--- src/rtl/pi_controller_if.sv ---
// Bus between the KV10 CPU and the priority-interrupt controller:
// device requests, CONO/CONI PI, and the interrupt-cycle handshake.
interface pi_controller_if #(
    parameter int ADDR_W = 18
);
    logic [1:7]        dev_req;
    logic              cono;
    logic [18:35]      cono_e;
    logic              dismiss;
    logic              cpu_ack;
    logic              int_done;
    logic              int_hold;
    logic              int_second;
    logic              pi_req;
    logic [0:2]        pi_level;
    logic [ADDR_W-1:0] pi_addr;
    logic              pi_busy;
    logic [0:35]       coni;

    modport master (
        output dev_req, cono, cono_e, dismiss, cpu_ack, int_done, int_hold, int_second,
        input  pi_req, pi_level, pi_addr, pi_busy, coni
    );

    modport slave (
        input  dev_req, cono, cono_e, dismiss, cpu_ack, int_done, int_hold, int_second,
        output pi_req, pi_level, pi_addr, pi_busy, coni
    );
endinterface

--- src/rtl/pi_controller.sv ---
// KV10 priority-interrupt scheduler: seven-level arbitration, interrupt-cycle sequencing, CONO/CONI PI.
// Program requests (CONO bits 22/24, CONI preq field) exist only when KV10_PI_PROGREQ_EN is defined.
module pi_controller #(
    parameter int INT_BASE = 'o40,
    parameter int ADDR_W   = 18
) (
    input logic           clk,
    input logic           reset,
    pi_controller_if.slave bus
);
    typedef enum logic [1:0] {IDLE, REQ, CYC1, CYC2} state_t;

    state_t            state, state_nxt;
    logic [1:7]        on_q, on_nxt;
    logic [1:7]        held_q, held_nxt;
    logic [1:7]        preq_q, preq_nxt;
    logic              act_q, act_nxt;
    logic [2:0]        lvl_q, lvl_nxt;
    logic              req_q, req_nxt;
    logic              busy_q, busy_nxt;
    logic [2:0]        level_q, level_nxt;
    logic [ADDR_W-1:0] addr_q, addr_nxt;

    logic [1:7]        sel;
    logic [1:7]        pending;
    logic [2:0]        winner;
    logic              blocked;
    logic              found;
    logic [ADDR_W-1:0] win_addr;
    logic              unused_cono_bits;

    assign sel      = bus.cono_e[29:35];
    assign pending  = (bus.dev_req | preq_q) & on_q & {7{act_q}};
    assign win_addr = ADDR_W'(INT_BASE) + ADDR_W'({winner, 1'b0});
    assign unused_cono_bits = ^{bus.cono_e[18:22], bus.cono_e[24]};

    // A held level masks itself and every lower-priority level.
    always_comb begin
        winner  = 3'd0;
        blocked = 1'b0;
        for (int n = 1; n <= 7; n++) begin
            blocked = blocked | held_q[n];
            if (!blocked && pending[n] && winner == 3'd0)
                winner = 3'(n);
        end
    end

    always_comb begin
        state_nxt = state;
        on_nxt    = on_q;
        act_nxt   = act_q;
        held_nxt  = held_q;
        preq_nxt  = preq_q;
        lvl_nxt   = lvl_q;
        req_nxt   = req_q;
        busy_nxt  = busy_q;
        level_nxt = level_q;
        addr_nxt  = addr_q;
        found     = 1'b0;

        if (bus.dismiss) begin
            for (int n = 1; n <= 7; n++) begin
                if (!found && held_q[n]) begin
                    held_nxt[n] = 1'b0;
                    found       = 1'b1;
                end
            end
        end

        case (state)
            IDLE: begin
                if (winner != 3'd0) begin
                    req_nxt   = 1'b1;
                    level_nxt = winner;
                    addr_nxt  = win_addr;
                    state_nxt = REQ;
                end else begin
                    req_nxt   = 1'b0;
                    level_nxt = 3'd0;
                end
            end
            REQ: begin
                if (bus.cpu_ack && req_q) begin
                    lvl_nxt   = level_q;
`ifdef KV10_PI_PROGREQ_EN
                    preq_nxt[level_q] = 1'b0;
`endif
                    req_nxt   = 1'b0;
                    busy_nxt  = 1'b1;
                    state_nxt = CYC1;
                end else if (winner != 3'd0) begin
                    req_nxt   = 1'b1;
                    level_nxt = winner;
                    addr_nxt  = win_addr;
                end else begin
                    req_nxt   = 1'b0;
                    level_nxt = 3'd0;
                    state_nxt = IDLE;
                end
            end
            CYC1: begin
                if (bus.int_done) begin
                    if (bus.int_hold) begin
                        held_nxt[lvl_q] = 1'b1;
                        busy_nxt        = 1'b0;
                        state_nxt       = IDLE;
                    end else if (bus.int_second) begin
                        addr_nxt  = addr_q + 1'b1;
                        state_nxt = CYC2;
                    end else begin
                        busy_nxt  = 1'b0;
                        state_nxt = IDLE;
                    end
                end
            end
            CYC2: begin
                if (bus.int_done) begin
                    if (bus.int_hold)
                        held_nxt[lvl_q] = 1'b1;
                    busy_nxt  = 1'b0;
                    state_nxt = IDLE;
                end
            end
            default: state_nxt = IDLE;
        endcase

        // CONO is applied last so that clear-PI overrides the cycle logic above.
        if (bus.cono) begin
            if (bus.cono_e[23]) begin
                on_nxt    = '0;
                held_nxt  = '0;
                preq_nxt  = '0;
                act_nxt   = 1'b0;
                req_nxt   = 1'b0;
                busy_nxt  = 1'b0;
                level_nxt = 3'd0;
                state_nxt = IDLE;
            end
`ifdef KV10_PI_PROGREQ_EN
            if (bus.cono_e[22]) preq_nxt = preq_nxt & ~sel;
            if (bus.cono_e[24]) preq_nxt = preq_nxt | sel;
`endif
            if (bus.cono_e[25]) on_nxt = on_nxt | sel;
            if (bus.cono_e[26]) on_nxt = on_nxt & ~sel;
            if (bus.cono_e[27]) act_nxt = 1'b0;
            if (bus.cono_e[28]) act_nxt = 1'b1;
        end

`ifndef KV10_PI_PROGREQ_EN
        preq_nxt = '0;
`endif
    end

    always_ff @(posedge clk) begin
        if (reset) begin
            state   <= IDLE;
            on_q    <= '0;
            held_q  <= '0;
            preq_q  <= '0;
            act_q   <= 1'b0;
            lvl_q   <= 3'd0;
            req_q   <= 1'b0;
            busy_q  <= 1'b0;
            level_q <= 3'd0;
            addr_q  <= '0;
        end else begin
            state   <= state_nxt;
            on_q    <= on_nxt;
            held_q  <= held_nxt;
            preq_q  <= preq_nxt;
            act_q   <= act_nxt;
            lvl_q   <= lvl_nxt;
            req_q   <= req_nxt;
            busy_q  <= busy_nxt;
            level_q <= level_nxt;
            addr_q  <= addr_nxt;
        end
    end

    assign bus.pi_req   = req_q;
    assign bus.pi_level = level_q;
    assign bus.pi_addr  = addr_q;
    assign bus.pi_busy  = busy_q;
    assign bus.coni     = {11'b0, preq_q, 3'b0, held_q, act_q, on_q};
endmodule

--- src/flat_wrapper.sv ---
// flat-port wrapper written by rule: the top's interface ports become plain ports
module pi_controller_flat 
#(
    parameter int INT_BASE = 'o40,
    parameter int ADDR_W   = 18
)
  (clk, reset, bus_dev_req, bus_cono, bus_cono_e, bus_dismiss, bus_cpu_ack, bus_int_done, bus_int_hold, bus_int_second, bus_pi_req, bus_pi_level, bus_pi_addr, bus_pi_busy, bus_coni);
  pi_controller_if #(.ADDR_W(ADDR_W)) bus_i ();
  input logic clk;
  input logic reset;
  input wire logic [$bits(bus_i.dev_req)-1:0] bus_dev_req;
  input wire logic [$bits(bus_i.cono)-1:0] bus_cono;
  input wire logic [$bits(bus_i.cono_e)-1:0] bus_cono_e;
  input wire logic [$bits(bus_i.dismiss)-1:0] bus_dismiss;
  input wire logic [$bits(bus_i.cpu_ack)-1:0] bus_cpu_ack;
  input wire logic [$bits(bus_i.int_done)-1:0] bus_int_done;
  input wire logic [$bits(bus_i.int_hold)-1:0] bus_int_hold;
  input wire logic [$bits(bus_i.int_second)-1:0] bus_int_second;
  output wire logic [$bits(bus_i.pi_req)-1:0] bus_pi_req;
  output wire logic [$bits(bus_i.pi_level)-1:0] bus_pi_level;
  output wire logic [$bits(bus_i.pi_addr)-1:0] bus_pi_addr;
  output wire logic [$bits(bus_i.pi_busy)-1:0] bus_pi_busy;
  output wire logic [$bits(bus_i.coni)-1:0] bus_coni;
  assign bus_i.dev_req = bus_dev_req;
  assign bus_i.cono = bus_cono;
  assign bus_i.cono_e = bus_cono_e;
  assign bus_i.dismiss = bus_dismiss;
  assign bus_i.cpu_ack = bus_cpu_ack;
  assign bus_i.int_done = bus_int_done;
  assign bus_i.int_hold = bus_int_hold;
  assign bus_i.int_second = bus_int_second;
  assign bus_pi_req = bus_i.pi_req;
  assign bus_pi_level = bus_i.pi_level;
  assign bus_pi_addr = bus_i.pi_addr;
  assign bus_pi_busy = bus_i.pi_busy;
  assign bus_coni = bus_i.coni;
  pi_controller #(.INT_BASE(INT_BASE), .ADDR_W(ADDR_W)) u_core (.clk(clk), .reset(reset), .bus(bus_i));
endmodule
--- config.mk ---
export PLATFORM = asap7
export DESIGN_NAME = pi_controller_flat
export DESIGN_NICKNAME = d
export VERILOG_FILES = /design/src/rtl/pi_controller_if.sv /design/src/rtl/pi_controller.sv /design/src/flat_wrapper.sv
export SDC_FILE = /design/constraint.sdc
export NUM_CORES = 1
export LEC_CHECK = 0
export BUFFER_PORTS_ARGS = -buffer_cell BUFx2_ASAP7_75t_R
export CORE_ASPECT_RATIO = 1.4
export CORE_UTILIZATION = 30
export CORNER = TC
export DETAILED_ROUTE_END_ITERATION = 8
export HOLD_SLACK_MARGIN = 10.0
export PLACE_DENSITY = 0.56
export SETUP_SLACK_MARGIN = 30.0
export SLEW_MARGIN = 30
export SYNTH_ARGS = -nofsm -noshare
export SYNTH_HDL_FRONTEND = slang
export SYNTH_SLANG_ARGS = --single-unit
--- constraint.sdc ---
# times in ps, capacitances in fF
create_clock -name clk -period 450 [get_ports clk]
set_input_delay 45 -clock clk [delete_from_list [all_inputs] [get_ports clk]]
set_output_delay 45 -clock clk [all_outputs]
set_load 1 [all_outputs]
Word-level counts from Yosys, hierarchy flattened:

Cells that the tools add are included.

* output and inout bits: 59
* bits in registers: 43
* bits of input ports: 33
* word-level logic and storage cells: 156

* equality and inequality tests: 7
* $lt $le $gt $ge: 2
* muxes and demuxes: 75
* bitwise operators: 13
* add/subtract/negate cells: 2
* reductions and logical operators: 48

Operators with widths (number)
* two-way mux 18 bit: 5
* two-way mux 7 bit: 11
* one-hot mux 18 bit (3 select lines): 1
* two-way mux 1 bit: 34
* two-way mux 3 bit: 10
* AND 7 bit: 3
* logical AND 1 bit: 21
* adder 18 x 1 -> 18 bit, second input constant: 1
* zero test 3 bit: 6
* two-way mux 2 bit: 9
* OR 7 bit: 2
* zero test 1 bit: 13
* nonzero test 3 bit: 3
* inequality test 2 bit, second input constant: 4
* one-hot mux 2 bit (4 select lines): 1
* adder 6 x 4 -> 7 bit, first input constant: 1
* NOT 7 bit: 1
* OR 1 bit: 6
* one-hot mux 3 bit (2 select lines): 1
* AND reduction 5 bit: 1
* equality test 2 bit, second input constant: 2
* greater-or-equal comparator 4 bit, second input constant: 1
* < comparator 4 x 1 -> 1 bit, second input constant: 1
* NOT 3 -> 4 bit: 1
* 7 further kinds: 8

Longest topological paths before layout:

* word-level depth: 32
* gate-level depth with buffers: 9

Least setup slack after synthesis:

No wires, ideal clock.

* path type: flip-flop to flip-flop
* start point: reg u_core.addr_q[0] (netlist: u_core.bus.pi_addr[0])
* end point: reg u_core.addr_q[17] (netlist: u_core.bus.pi_addr[17])
* clock period less this slack: 381.3 ps
* arrival: 375.0 ps
* library setup time: 6.3 ps
* setup slack: 68.7 ps
* buffers on the path: 0
* cell stages (with the launch flop): 8
* cell sequence: DFFHQNx1 -> OR3x1 -> OR5x1 -> OR5x1 -> OR3x1 -> OR3x1 -> AO21x1 -> AO32x1

* longest elaborated chain between the ends: 5

RTL lines
* start: declaration: line pi_controller.sv:22 `logic [ADDR_W-1:0] addr_q, addr_nxt;`
* start signal: assignment: line pi_controller.sv:176 `addr_q <= addr_nxt;`
* adder 18 x 1 -> 18 bit: line pi_controller.sv:108 `addr_nxt = addr_q + 1'b1;`
* two-way mux 18 bit: line pi_controller.sv:107 `end else if (bus.int_second) begin`
* two-way mux 18 bit: line pi_controller.sv:103 `if (bus.int_hold) begin`
* two-way mux 18 bit: line pi_controller.sv:102 `if (bus.int_done) begin`
* one-hot mux 18 bit (3 select lines): line pi_controller.sv:70 `case (state)`

Every way passes these cells. The select of a mux whose other input is x is not followed.
A chain may end at the register's enable or synchronous reset.

Worst setup path after layout:

Same ends and word-level chain as after synthesis.

==> metrics <==
Remaining Overflow, GRT=0; reg2reg setup slack=between 40 and 50 ps; LEAKAGE=roughly 38 nW; Gate power share=0.115; period utilization=0.903; R2R Path End=u_core.bus.pi_addr[17]; hold_sp=reset; Worst-path clk slew=27 ps; Cells after Synth=between 300 and 400; most numerous cell in the Yosys netlist=INVx1; Area Growth Syn to Fin=18.9%; Rows=47; CP cell instances=OR3x1 > OR5x1 > OR5x1 > OR3x1 > OR3x1 > AO21x1 > AO32x1; Max Clock Skew=4.30 ps; DR iter-0 viols=34; n_diodes=0; CTS root buffer=BUFx4; post-layout util=0.368; max frequency=2.46 GHz; slowest CP cell=DFFHQNx1; Clock Tree Buf Depth=2; async set-reset flop share out of synthesis=0; fin crit period=406 ps; IO Count=92; HP Class=input port to flop; CP Max Fanout=6; CP Class=flop to flop; Worst path max stage delay=approximately 72 ps; Post-Layout Cell Count=470; Avg Vias per Cell=around 6; Clock Latency Late Sink=between 50 and 60 ps; Initial Util=0.309; Sink Count=43; RSZ-0062 raised after global routing=no; Synth top cells by count=INVx1, DFFHQNx1, BUFx2, AO21x1, AND3x1; CP Capture Point=u_core.bus.pi_addr[17]; CP Capture Type=flop; GRT Total Usage=0.0601; Critical Path Source Type=flop; Synth cell types=26; area leader, netlist=DFFHQNx1; CTS Buf Count=5; Via Count=2835; DRC violations left=0; Routed WL=823 um; Final setup viols=0; synth warn=1; post-DP HPWL=about 660 um; H-tree depth=2; synth top area cells=DFFHQNx1, BUFx2, INVx1, AO21x1, AND3x1; largest net degree at the start of global routing=23; first-pass GRT wire length=1.31 mm; Most common cell on crit path=OR3x1; syn_area_per_cell=0.115 sq um; share of layout cells above drive strength 1=0.279; Die Area=169 sq um; total core area=117 sq um; slew of the pin with the lowest slew margin=approximately 170 ps; CP required=507 ps; Max-cap violations=0; sequential power share=0.558; Power Density=4790 nW/um^2; Worst VDD drop=0.00146 V; crit path DAT=463 ps; switching power=roughly 0.056 mW; setup_tns=0 ps; post-route ant nets=0; Power Internal=0.150 mW; Fin. Hold Viols=0; drt pass-1 iters=4; die height=15 um; DR WL/cell=about 1.8 um; number of global-route vias before repair=2777; Slew Limit Fails=0; status=completed; CTS tree=done; layout net count=~410; Worst slew margin=0.476; Synth Register Bits=43; Placed Instances=460; top cell type's share of synthesized area=0.346; Seq/Total Area, Yosys=0.346; hold path depth=2; RR Startpoint=u_core.bus.pi_addr[0]; clock power share=0.327; RD Place Congestion=0.515; IO Port Bufs=64; Post-Syn Area=approximately 36 sq um; Die X-Extent=approximately 11 um; switching part of the total power=0.271; Reg2Reg Depth=7; Synth Flop Type=DFFHQNx1; Worst Setup SP=u_core.bus.pi_addr[0]
## critical path, delay by kind of cell (launching register included)
kind               cells  cell delay (ps)
and+or+nand+nor        5              277
DFF                    1               72
AOI/OAI and AO/OA      2               54
## power by group through the flow
stage / registers (mW) / logic [mW] / clock network [mW]
floorplan: 0.120 / 0.0190 / 0
global placement: 0.120 / 0.0235 / 0
detailed placement: 0.120 / 0.0235 / 0
CTS: 0.115 / 0.0237 / 0.0692
global route: 0.115 / 0.0253 / 0.0721
finish: 0.115 / 0.0238 / 0.0674
## cell type report
type	count	area, sq um
fill	648	74.1
tie	21	0.919
clock buffer	6	0.627
clock inverter	2	0.190
sequential	43	12.5
multi-input combinational	181	18.7
timing repair buffer	67	4.90
inverter	56	2.45
tap	94	2.74
## registers in the layout (all words and copies together), names as in the netlist
register and cells:
u_core.bus.pi_addr 18, u_core.bus.pi_level 3, u_core.act_q 1, u_core.state 2, u_core.bus.pi_busy 1, u_core.held_q 7, u_core.bus.pi_req 1, u_core.on_q 7
u_core.lvl_q 3
## metrics by stage
step	total power, mW	hold slack [ps]	setup WS (ps)	cell area, sq um
floorplan	0.139	50.1	68.7	37.1
global placement	0.143	61.1	48.4	42.1
detailed placement	0.143	61.4	47.7	42.1
CTS	0.208	11.1	45.9	43.0
global route	0.212	10.3	31.6	43.1
finish	0.206	12.2	43.7	43.1
## metal layers
metal | up-vias | global-route usage | routed length, um
M7 | - | 0 | 0
M6 | 0 | 0 | 0
M5 | 0 | 0.0208 | 35
M4 | 40 | 0.0295 | 78
M3 | 132 | 0.122 | 403
M2 | 1495 | 0.121 | 306
M1 | 1168 | - | -
## kinds of logic after synthesis
group,after synthesis,share of synthesized area
AO/OA/AOI/OAI,85,0.273
other,1,0.00121
AND/OR/NAND/NOR,96,0.244
flip-flops,43,0.346
buffers and inverters,90,0.136
## repair_timing
action	CTS	global route
setup buffers	0	0
setup endpoints to repair	0	0
hold endpoints to repair	1	1
gates resized for setup	0	0
hold buffers	1	1
## worst min-delay path by stage
stage,endpoint,slack (ps)
floorplan,u_core.act_q,50
global placement,u_core.bus.pi_addr[10],61
detailed placement,u_core.bus.pi_addr[10],61
CTS,u_core.bus.pi_addr[4],11
global route,u_core.bus.pi_addr[4],10
finish,u_core.bus.pi_addr[4],12
## layout by cell type (no fill, tap or decap), types with 2 or more instances in the layout
master     n
AOI221x1   3
TIELOx1   21
INVx1     56
OR5x1      4
AOI211x1   2
AND5x1     2
OA211x2    9
OR4x1      6
NOR2x1    13
OAI21x1    9
OR2x2      3
OR3x1     14
AO22x1     7
AO32x1    10
BUFx4      5
AND4x1     6
NAND2x1   15
OA21x2     7
AND3x1    21
BUFx2     66
AO21x1    23
AND2x2    11
AOI22x1    8
DFFHQNx1  43
AOI21x1    6
Power figures use the tool's default switching activity.
